**src/rtl/im_loader.sv**
```systemverilog
// Instruction-memory image loader: takes a length-prefixed big-endian byte stream,
// assembles 32-bit words, writes them to instruction memory and holds the CPU until done.
module im_loader #(
  parameter int ADDR_W    = 8,
  parameter bit HOLD_IDLE = 1'b0
) (
  input  logic        clock,
  input  logic        reset,
  input  logic        load_start,
  input  logic        byte_valid,
  input  logic [7:0]  byte_data,
  output logic        byte_ready,
  output logic        im_we,
  output logic [31:0] im_addr,
  output logic [31:0] im_wdata,
  output logic        cpu_hold,
  output logic        done,
  output logic        err
);

  typedef enum logic [2:0] {
    S_IDLE,
    S_LEN_HI,
    S_LEN_LO,
    S_DATA,
    S_WRITE,
    S_DONE,
    S_ERR
  } state_t;

  localparam logic [31:0]     DEPTH   = 32'd1 << ADDR_W;
  localparam logic [ADDR_W:0] IDX_ONE = {{ADDR_W{1'b0}}, 1'b1};

  state_t            state_reg, state_next;
  logic [15:0]       len_reg, len_next;
  logic [ADDR_W:0]   idx_reg, idx_next;
  logic [1:0]        cnt_reg, cnt_next;
  logic [31:0]       word_reg, word_next;
  logic [15:0]       len_full;
  logic              xfer;

  // byte_ready is decoded from state alone, so xfer never feeds back into byte_ready.
  assign xfer     = byte_valid && byte_ready;
  assign len_full = {len_reg[15:8], byte_data};

  always_ff @(posedge clock) begin
    if (!reset) begin
      state_reg <= S_IDLE;
      len_reg   <= '0;
      idx_reg   <= '0;
      cnt_reg   <= '0;
      word_reg  <= '0;
    end else begin
      state_reg <= state_next;
      len_reg   <= len_next;
      idx_reg   <= idx_next;
      cnt_reg   <= cnt_next;
      word_reg  <= word_next;
    end
  end

  always_comb begin
    state_next = state_reg;
    len_next   = len_reg;
    idx_next   = idx_reg;
    cnt_next   = cnt_reg;
    word_next  = word_reg;
    case (state_reg)
      S_IDLE, S_DONE, S_ERR: begin
        if (load_start) begin
          state_next = S_LEN_HI;
        end
      end
      S_LEN_HI: begin
        if (xfer) begin
          len_next   = {byte_data, 8'h00};
          state_next = S_LEN_LO;
        end
      end
      S_LEN_LO: begin
        if (xfer) begin
          len_next = len_full;
          idx_next = '0;
          cnt_next = '0;
          if (len_full == 16'd0) begin
            state_next = S_DONE;
          end else if ({16'd0, len_full} > DEPTH) begin
            state_next = S_ERR;
          end else begin
            state_next = S_DATA;
          end
        end
      end
      S_DATA: begin
        if (xfer) begin
          // Shifting left leaves the first byte of the word in [31:24].
          word_next = {word_reg[23:0], byte_data};
          cnt_next  = cnt_reg + 2'd1;
          if (cnt_reg == 2'd3) begin
            state_next = S_WRITE;
          end
        end
      end
      S_WRITE: begin
        if (32'(idx_reg) + 32'd1 == {16'd0, len_reg}) begin
          state_next = S_DONE;
        end else begin
          idx_next   = idx_reg + IDX_ONE;
          state_next = S_DATA;
        end
      end
      default: begin
        state_next = S_IDLE;
      end
    endcase
  end

  always_comb begin
    byte_ready = 1'b0;
    im_we      = 1'b0;
    done       = 1'b0;
    err        = 1'b0;
    cpu_hold   = 1'b1;
    case (state_reg)
      S_IDLE:   cpu_hold   = HOLD_IDLE;
      S_LEN_HI: byte_ready = 1'b1;
      S_LEN_LO: byte_ready = 1'b1;
      S_DATA:   byte_ready = 1'b1;
      S_WRITE:  im_we      = 1'b1;
      S_DONE: begin
        done     = 1'b1;
        cpu_hold = 1'b0;
      end
      S_ERR:    err        = 1'b1;
      default:  cpu_hold   = 1'b1;
    endcase
  end

  assign im_addr  = 32'({idx_reg, 2'b00});
  assign im_wdata = word_reg;

endmodule

```
**config.mk**
```make
export PLATFORM = asap7
export DESIGN_NAME = im_loader
export DESIGN_NICKNAME = d
export VERILOG_FILES = /design/src/rtl/im_loader.sv
export SDC_FILE = /design/constraint.sdc
export NUM_CORES = 1
export LEC_CHECK = 0
export BUFFER_PORTS_ARGS = -buffer_cell BUFx2_ASAP7_75t_R
export CORE_ASPECT_RATIO = 0.75
export CORE_MARGIN = 1
export CORE_UTILIZATION = 55
export CORNER = TC
export CTS_CLUSTER_SIZE = 10
export DETAILED_ROUTE_END_ITERATION = 10
export PLACE_DENSITY = 0.81
export SLEW_MARGIN = 15
export SYNTH_ARGS = -nofsm -noshare
export SYNTH_HDL_FRONTEND = slang
export SYNTH_SLANG_ARGS = --single-unit
```
**constraint.sdc**
```tcl
# times in ps, capacitances in fF
create_clock -name clock -period 510 [get_ports clock]
set_input_delay 102 -clock clock [delete_from_list [all_inputs] [get_ports clock]]
set_output_delay 102 -clock clock [all_outputs]
set_load 2 [all_outputs]
```
==> flow_metrics.py, run 1 <==
metrics = {
    "yosys": {
        "avgSynthCellArea_um2": 0.1224,
        "ys_seq_elements": 62,
        "synth-main-ff-cell": "DFFHQNx1",
        "yosysSeqAreaShare_pct": 37.21,
        "syn_area_um2": 48.58,
        "yosys_warnings": 1,
        "synthCells": 397,
        "synth_area_leader_cell": "DFFHQNx1",
        "yosysMostFrequentCell": "DFFHQNx1",
        "ys_top_cells_by_area": "DFFHQNx1 (37%), OA211x2 (8.2%), AO21x1 (7.7%)",
        "synth_fa_ha_area_share_pct": 0,
        "yosysUniqueCellTypes": 35,
        "synth_commonest_cells": "DFFHQNx1 (62), INVx1 (58), BUFx2 (45), AO21x1 (43), OA211x2 (34)",
        "synthArstFlopShare_pct": 0,
        "synth-xor-area-share_pct": 5.312,
        "yosys.area.top_type_share_pct": 37.21,
        "synth_comb_area_leader": "compound AO/OA/AOI/OAI gates",
        "yosys.area_share.simple_pct": 18.19,
        "synth_compound_area_share_pct": 25.60,
    },
    "sta": {
        "setup_viol": 0,
        "hold_slack_ps": 75.29,
        "worst_slew_pin_slew_ps": 214.5,
        "slew_viol_final": 0,
        "grt_setup_unrepaired": "false",
        "tns_ps": 0,
        "hold_viol_final": 0,
        "slew_headroom_pct": 32.96,
        "period_needed_ps": 390.2,
        "max_freq_mhz": 2563,
        "fin_skew_ps": 4.205,
        "fin_crit_sh_pct": 76.51,
    },
    "clock_tree": {
        "insertion_delay_ps": 62,
        "post_cts.repair.setup_buffers": 0,
        "clock_sinks": 62,
        "cts_tree": "done",
        "cts-root-buf": "BUFx4",
        "cts_buffer_depth": 2,
        "cts_max_level": 3,
        "cts.repair.resized": 0,
        "clk_pin_slew_ps": 23,
        "numCtsBuffers": 9,
        "postCtsHoldBufs": 0,
    },
    "setup_path": {
        "arrival_ps": 288,
        "critPathKind": "reg -> out",
        "worstPathRequired_ps": 408,
        "critPathCaptureType": "primary output",
        "worstPathMaxFanout": 8,
        "start_kind": "flop",
    },
    "global_routing": {
        "grt_pass1_vias": 3221,
        "grt_overflow_total": 0,
        "grt_pass1_wl_um": 1491,
        "grt_usage_pct": 8.755,
        "grt_max_degree": 71,
    },
    "pwr": {
        "p_leak_nw": 53.84,
        "ir_worst_vdd_uv": 5118,
        "intPower_mw": 0.3265,
        "switchingPower_mw": 0.1684,
        "p_clk_share_pct": 25.8,
        "netSwitchingFraction_pct": 34.02,
        "power_density_mw_per_mm2": 9197,
        "p_seq_share_pct": 36.7,
        "power_frac_comb_pct": 37.5,
    },
    "final_layout": {
        "syn2layout_area_growth_pct": 10.77,
        "num_antenna_cells": 0,
        "fillers": 458,
        "drive_gt1_share_pct": 39.46,
        "largest_reg_flops": 32,
        "final_nets": 453,
    },
    "hold_path": {
        "hold_class": "in -> reg",
    },
    "floorplan": {
        "initial_core_util_pct": 57.45,
        "die-width_um": 12.85,
        "die_h_um": 10.14,
        "pin_count": 81,
        "coreArea_um2": 84.56,
        "rows": 29,
        "die_area_um2": 130.3,
    },
    "drt": {
        "drt_pass1_iterations": 4,
        "wl_m4_um": 116,
        "route.detailed.drc": 0,
        "ant_nets": 0,
        "vias": 3547,
        "drtIter0Drc": 115,
        "post_drt_wl_per_cell_um": 1.819,
        "m3_length_um": 408,
        "m2Wirelength_um": 349,
        "routed_via_density": 7.038,
        "wl_um": 917,
    },
    "placement": {
        "dp_hpwl_um": 671.6,
        "gp_congestion": 0.5557,
        "io_buffer_count": 57,
    },
    "flow_run": {
        "maxCapViolCount": 0,
    },
    "status": {
        "status": "complete, no violations",
    },
}
## power groups by stage
stage          Sequential, mW  Clock (mW)  Combinational (mW)
2_1_floorplan           0.184           0               0.170
3_3_place_gp            0.188           0               0.183
3_5_place_dp            0.188           0               0.184
4_1_cts                 0.182       0.128               0.185
5_1_grt                 0.182       0.133               0.194
6_report                0.182       0.128               0.186
## layout by cell type, fill, tap and decap left out, types with 2 or more instances in the layout
master    count
AND2x2       16
AND3x1       20
AND4x1        5
AND5x2        2
AO21x1       43
AO32x1       15
AOI21x1       2
BUFx10        2
BUFx2        58
BUFx3         4
BUFx4         9
DFFHQNx1     62
INVx1        58
INVx3         2
NAND2x1      13
NOR2x1       14
NOR3x1        2
OA211x2      34
OA21x2       22
OAI21x1       2
OR2x2         2
OR3x1         5
OR4x1         4
TIELOx1      23
XNOR2x2       9
XOR2x2        6
## worst max-delay path: stages (launching register included)
cell      delay [ps]
DFFHQNx1          78
INVx1             42
OR3x2             57
INVx2             21
BUFx2             26
## layer usage
metal	GRT usage (%)	part of all wire, %
M2	19.99	38
M3	15.61	44
M4	4.091	13
M5	3.307	4.7
M6	0	0
M7	0	0
## cells by family (layout without fill, tap and decap cells)
kind of cell,after synthesis,after routing
AOI/OAI and AO/OA,120,120
xor gates and xnor gates,16,16
buffers and inverters,109,136
DFF,62,62
other,1,23
and+or+nand+nor,89,89
## area by class of cell
cell class	instances	area (µm²)	area share, %
multi-input cells	225	23.85	44.32
tie cells	23	1.006	1.869
clock buffers	13	1.837	3.414
clock inverters	3	0.2479	0.4606
flip-flops and latches	62	18.08	33.60
well taps	58	1.691	3.143
repair buffers	61	4.505	8.372
inverters	59	2.595	4.823
## through the flow
step	std cells	cell area [µm²]	total power, mW	utilization (%)	setup slack (ps)
final	504	53.81	0.4949	63.64	119.8
after global routing	504	53.81	0.5094	63.64	107.9
after CTS	504	53.81	0.4951	63.64	120.5
after detailed placement	488	51.73	0.3726	61.17	128.9
after global placement	488	51.73	0.3706	61.17	130.3
after floorplan	419	49.54	0.3535	-	169.4
## final timing paths
check	endpoint	slack [ps]	depth (start not counted)	start
max reg2reg	idx_reg[3]$_SDFFE_PN0P_	120	7	state_reg[1]$_SDFFE_PN0P_
min reg2reg	im_wdata[16]$_SDFFE_PN0P_	76	2	im_wdata[8]$_SDFFE_PN0P_
max	im_we	120	4	state_reg[1]$_SDFFE_PN0P_
min	im_wdata[4]$_SDFFE_PN0P_	75	2	byte_data[4]
(Power assumes the default switching activity.)
==> inputs of run 2 (changes only) <==
==> constraint.sdc (replaced) <==
# times in ps, capacitances in fF
create_clock -name clock -period 360 [get_ports clock]
set_input_delay 72 -clock clock [delete_from_list [all_inputs] [get_ports clock]]
set_output_delay 72 -clock clock [all_outputs]
set_load 2 [all_outputs]
==> flow_metrics.py, run 2 (synthesized netlist as in run 1, its figures left out) <==
metrics = {
    "status": {
        "status": "complete, no violations",
    },
    "floorplan": {
        "die_area_um2": 130.3,
        "pin_count": 81,
        "initial_core_util_pct": 57.45,
        "coreArea_um2": 84.56,
        "die-width_um": 12.85,
        "die_h_um": 10.14,
        "rows": 29,
    },
    "final_layout": {
        "num_antenna_cells": 0,
        "final_nets": 461,
        "drive_gt1_share_pct": 41.19,
        "layout_commonest_cell": "DFFHQNx1",
        "largest_reg_flops": 32,
        "fin_cells": 512,
        "multiInputGateArea_um2": 23.87,
        "mostFrequentLayoutCells": "DFFHQNx1 (61), BUFx2 (58), INVx1 (57)",
        "fillers": 459,
        "syn2layout_area_growth_pct": 12.78,
        "register_area_um2": 18.09,
    },
    "setup_path": {
        "r2r-end": "idx_reg[8]$_SDFFE_PN0P_",
        "worstPathRequired_ps": 410,
        "endpoint": "idx_reg[8]$_SDFFE_PN0P_",
        "arrival_ps": 400,
        "worstRegToRegCells": 7,
        "start_kind": "flop",
        "critPathCaptureType": "flop",
        "reg2reg_slack_ps": 9,
        "critPathKind": "reg -> reg",
        "crit_start": "idx_reg[4]$_SDFFE_PN0P_",
        "timing.rr.start": "idx_reg[4]$_SDFFE_PN0P_",
        "worstPathMaxFanout": 9,
    },
    "placement": {
        "io_buffer_count": 57,
        "dp.cells": 496,
        "gp_congestion": 0.5683,
        "dp_hpwl_um": 688,
    },
    "global_routing": {
        "grt_pass1_wl_um": 1517,
        "grt_pass1_vias": 3396,
        "grt_overflow_total": 0,
        "grt_max_degree": 60,
        "grt_usage_pct": 8.871,
    },
    "sta": {
        "grt_setup_unrepaired": "false",
        "slew_viol_final": 0,
        "max_freq_mhz": 2851,
        "fin_crit_sh_pct": 97.45,
        "tns_ps": 0,
        "setup_viol": 0,
        "period_needed_ps": 350.8,
        "slew_headroom_pct": 41.79,
        "worst_slew_pin_slew_ps": 186.3,
        "fin_skew_ps": 4.397,
        "hold_viol_final": 0,
    },
    "drt": {
        "drtIter0Drc": 80,
        "wl_um": 942,
        "m3_length_um": 437,
        "post_drt_wl_per_cell_um": 1.840,
        "wl_m4_um": 122,
        "m2Wirelength_um": 345,
        "route.detailed.drc": 0,
        "vias": 3604,
        "routed_via_density": 7.039,
        "drt_pass1_iterations": 4,
        "highest_layer": "M5",
        "ant_nets": 0,
    },
    "clock_tree": {
        "clk_pin_slew_ps": 24,
        "numCtsBuffers": 9,
        "cts_buffer_depth": 2,
        "cts_tree": "done",
        "insertion_delay_ps": 62,
        "cts_max_level": 3,
        "clock_sinks": 62,
        "post_cts.repair.setup_buffers": 0,
        "cts-root-buf": "BUFx4",
    },
    "hold_path": {
        "hold_class": "in -> reg",
    },
    "flow_run": {
        "maxCapViolCount": 0,
    },
    "pwr": {
        "power_density_mw_per_mm2": 13170,
        "power_mw": 0.7215,
        "p_leak_nw": 55.93,
        "ir_worst_vdd_uv": 9917,
    },
}
## run 2: cell types whose count changed in the layout (fill, tap and decap cells not counted)
cell	before	now
INVx5	1	2
INVx1	58	57
OR5x2	0	1
INVx6	0	1
DFFHQNx2	0	1
INVx2	1	2
BUFx3	4	11
OR5x1	1	0
DFFHQNx1	62	61
BUFx6f	0	1
BUFx10	2	0
INVx3	2	1
BUFx24	1	2
## run 2: worst min-delay path by stage
stage / startpoint / end / slack (ps) / cells after the start
finish: byte_data[4] / im_wdata[4]$_SDFFE_PN0P_ / 44 / 2
CTS: byte_data[4] / im_wdata[4]$_SDFFE_PN0P_ / 44 / 2
detailed placement: len_reg[10]$_SDFFE_PN0P_ / len_reg[10]$_SDFFE_PN0P_ / 76 / 2
floorplan: len_reg[12]$_SDFFE_PN0P_ / len_reg[12]$_SDFFE_PN0P_ / 74 / 2
global placement: len_reg[10]$_SDFFE_PN0P_ / len_reg[10]$_SDFFE_PN0P_ / 76 / 2
global route: byte_data[3] / im_wdata[3]$_SDFFE_PN0P_ / 41 / 2
## run 2: critical path, cell delays in order (launching register included)
cell      delay [ps]
DFFHQNx1          63
OR5x2             75
OR4x1             47
XNOR2x1           25
AND5x2            30
NAND3x2           33
AND2x2            38
AO32x1            27
## run 2: area by class of cell
class,count,share of cell area (%)
clock buffer,12,3.406
inverter,59,4.763
timing repair buffer,69,9.606
clock inverter,4,0.7185
sequential,62,33.02
multi-input combinational,225,43.56
tie,23,1.836
tap,58,3.087
## run 2: where the power goes
part	switching (mW)	leakage [nW]	internal [mW]
Sequential	0.0158	13.7	0.241
Clock	0.0847	3.06	0.109
Combinational	0.147	39.2	0.123
Total	0.248	55.9	0.474
## run 2: what timing repair did
item,in CTS,in global routing
endpoints found under the setup margin,1,2
gates resized for setup,1,2
hold endpoints to repair,0,0
gates cloned,0,0
hold buffers,0,0
## run 2: metrics by stage
step	cell area (µm²)	setup slack (ps)	utilization, %	hold WS (ps)
global route	54.79	1.321	64.79	41.19
floorplan	49.54	19.42	-	73.96
finish	54.79	9.192	64.79	44.24
global placement	52.49	15.47	62.07	75.94
detailed placement	52.49	8.811	62.07	76.10
CTS	54.76	6.963	64.76	43.82
## run 2: per-layer routing
metal  vias up  global-route usage [%]
M7           -                       0
M6           0                       0
M5           0                   2.750
M4          55                   4.214
M3         256                   16.46
M2        1886                   20.01
M1        1407                       -
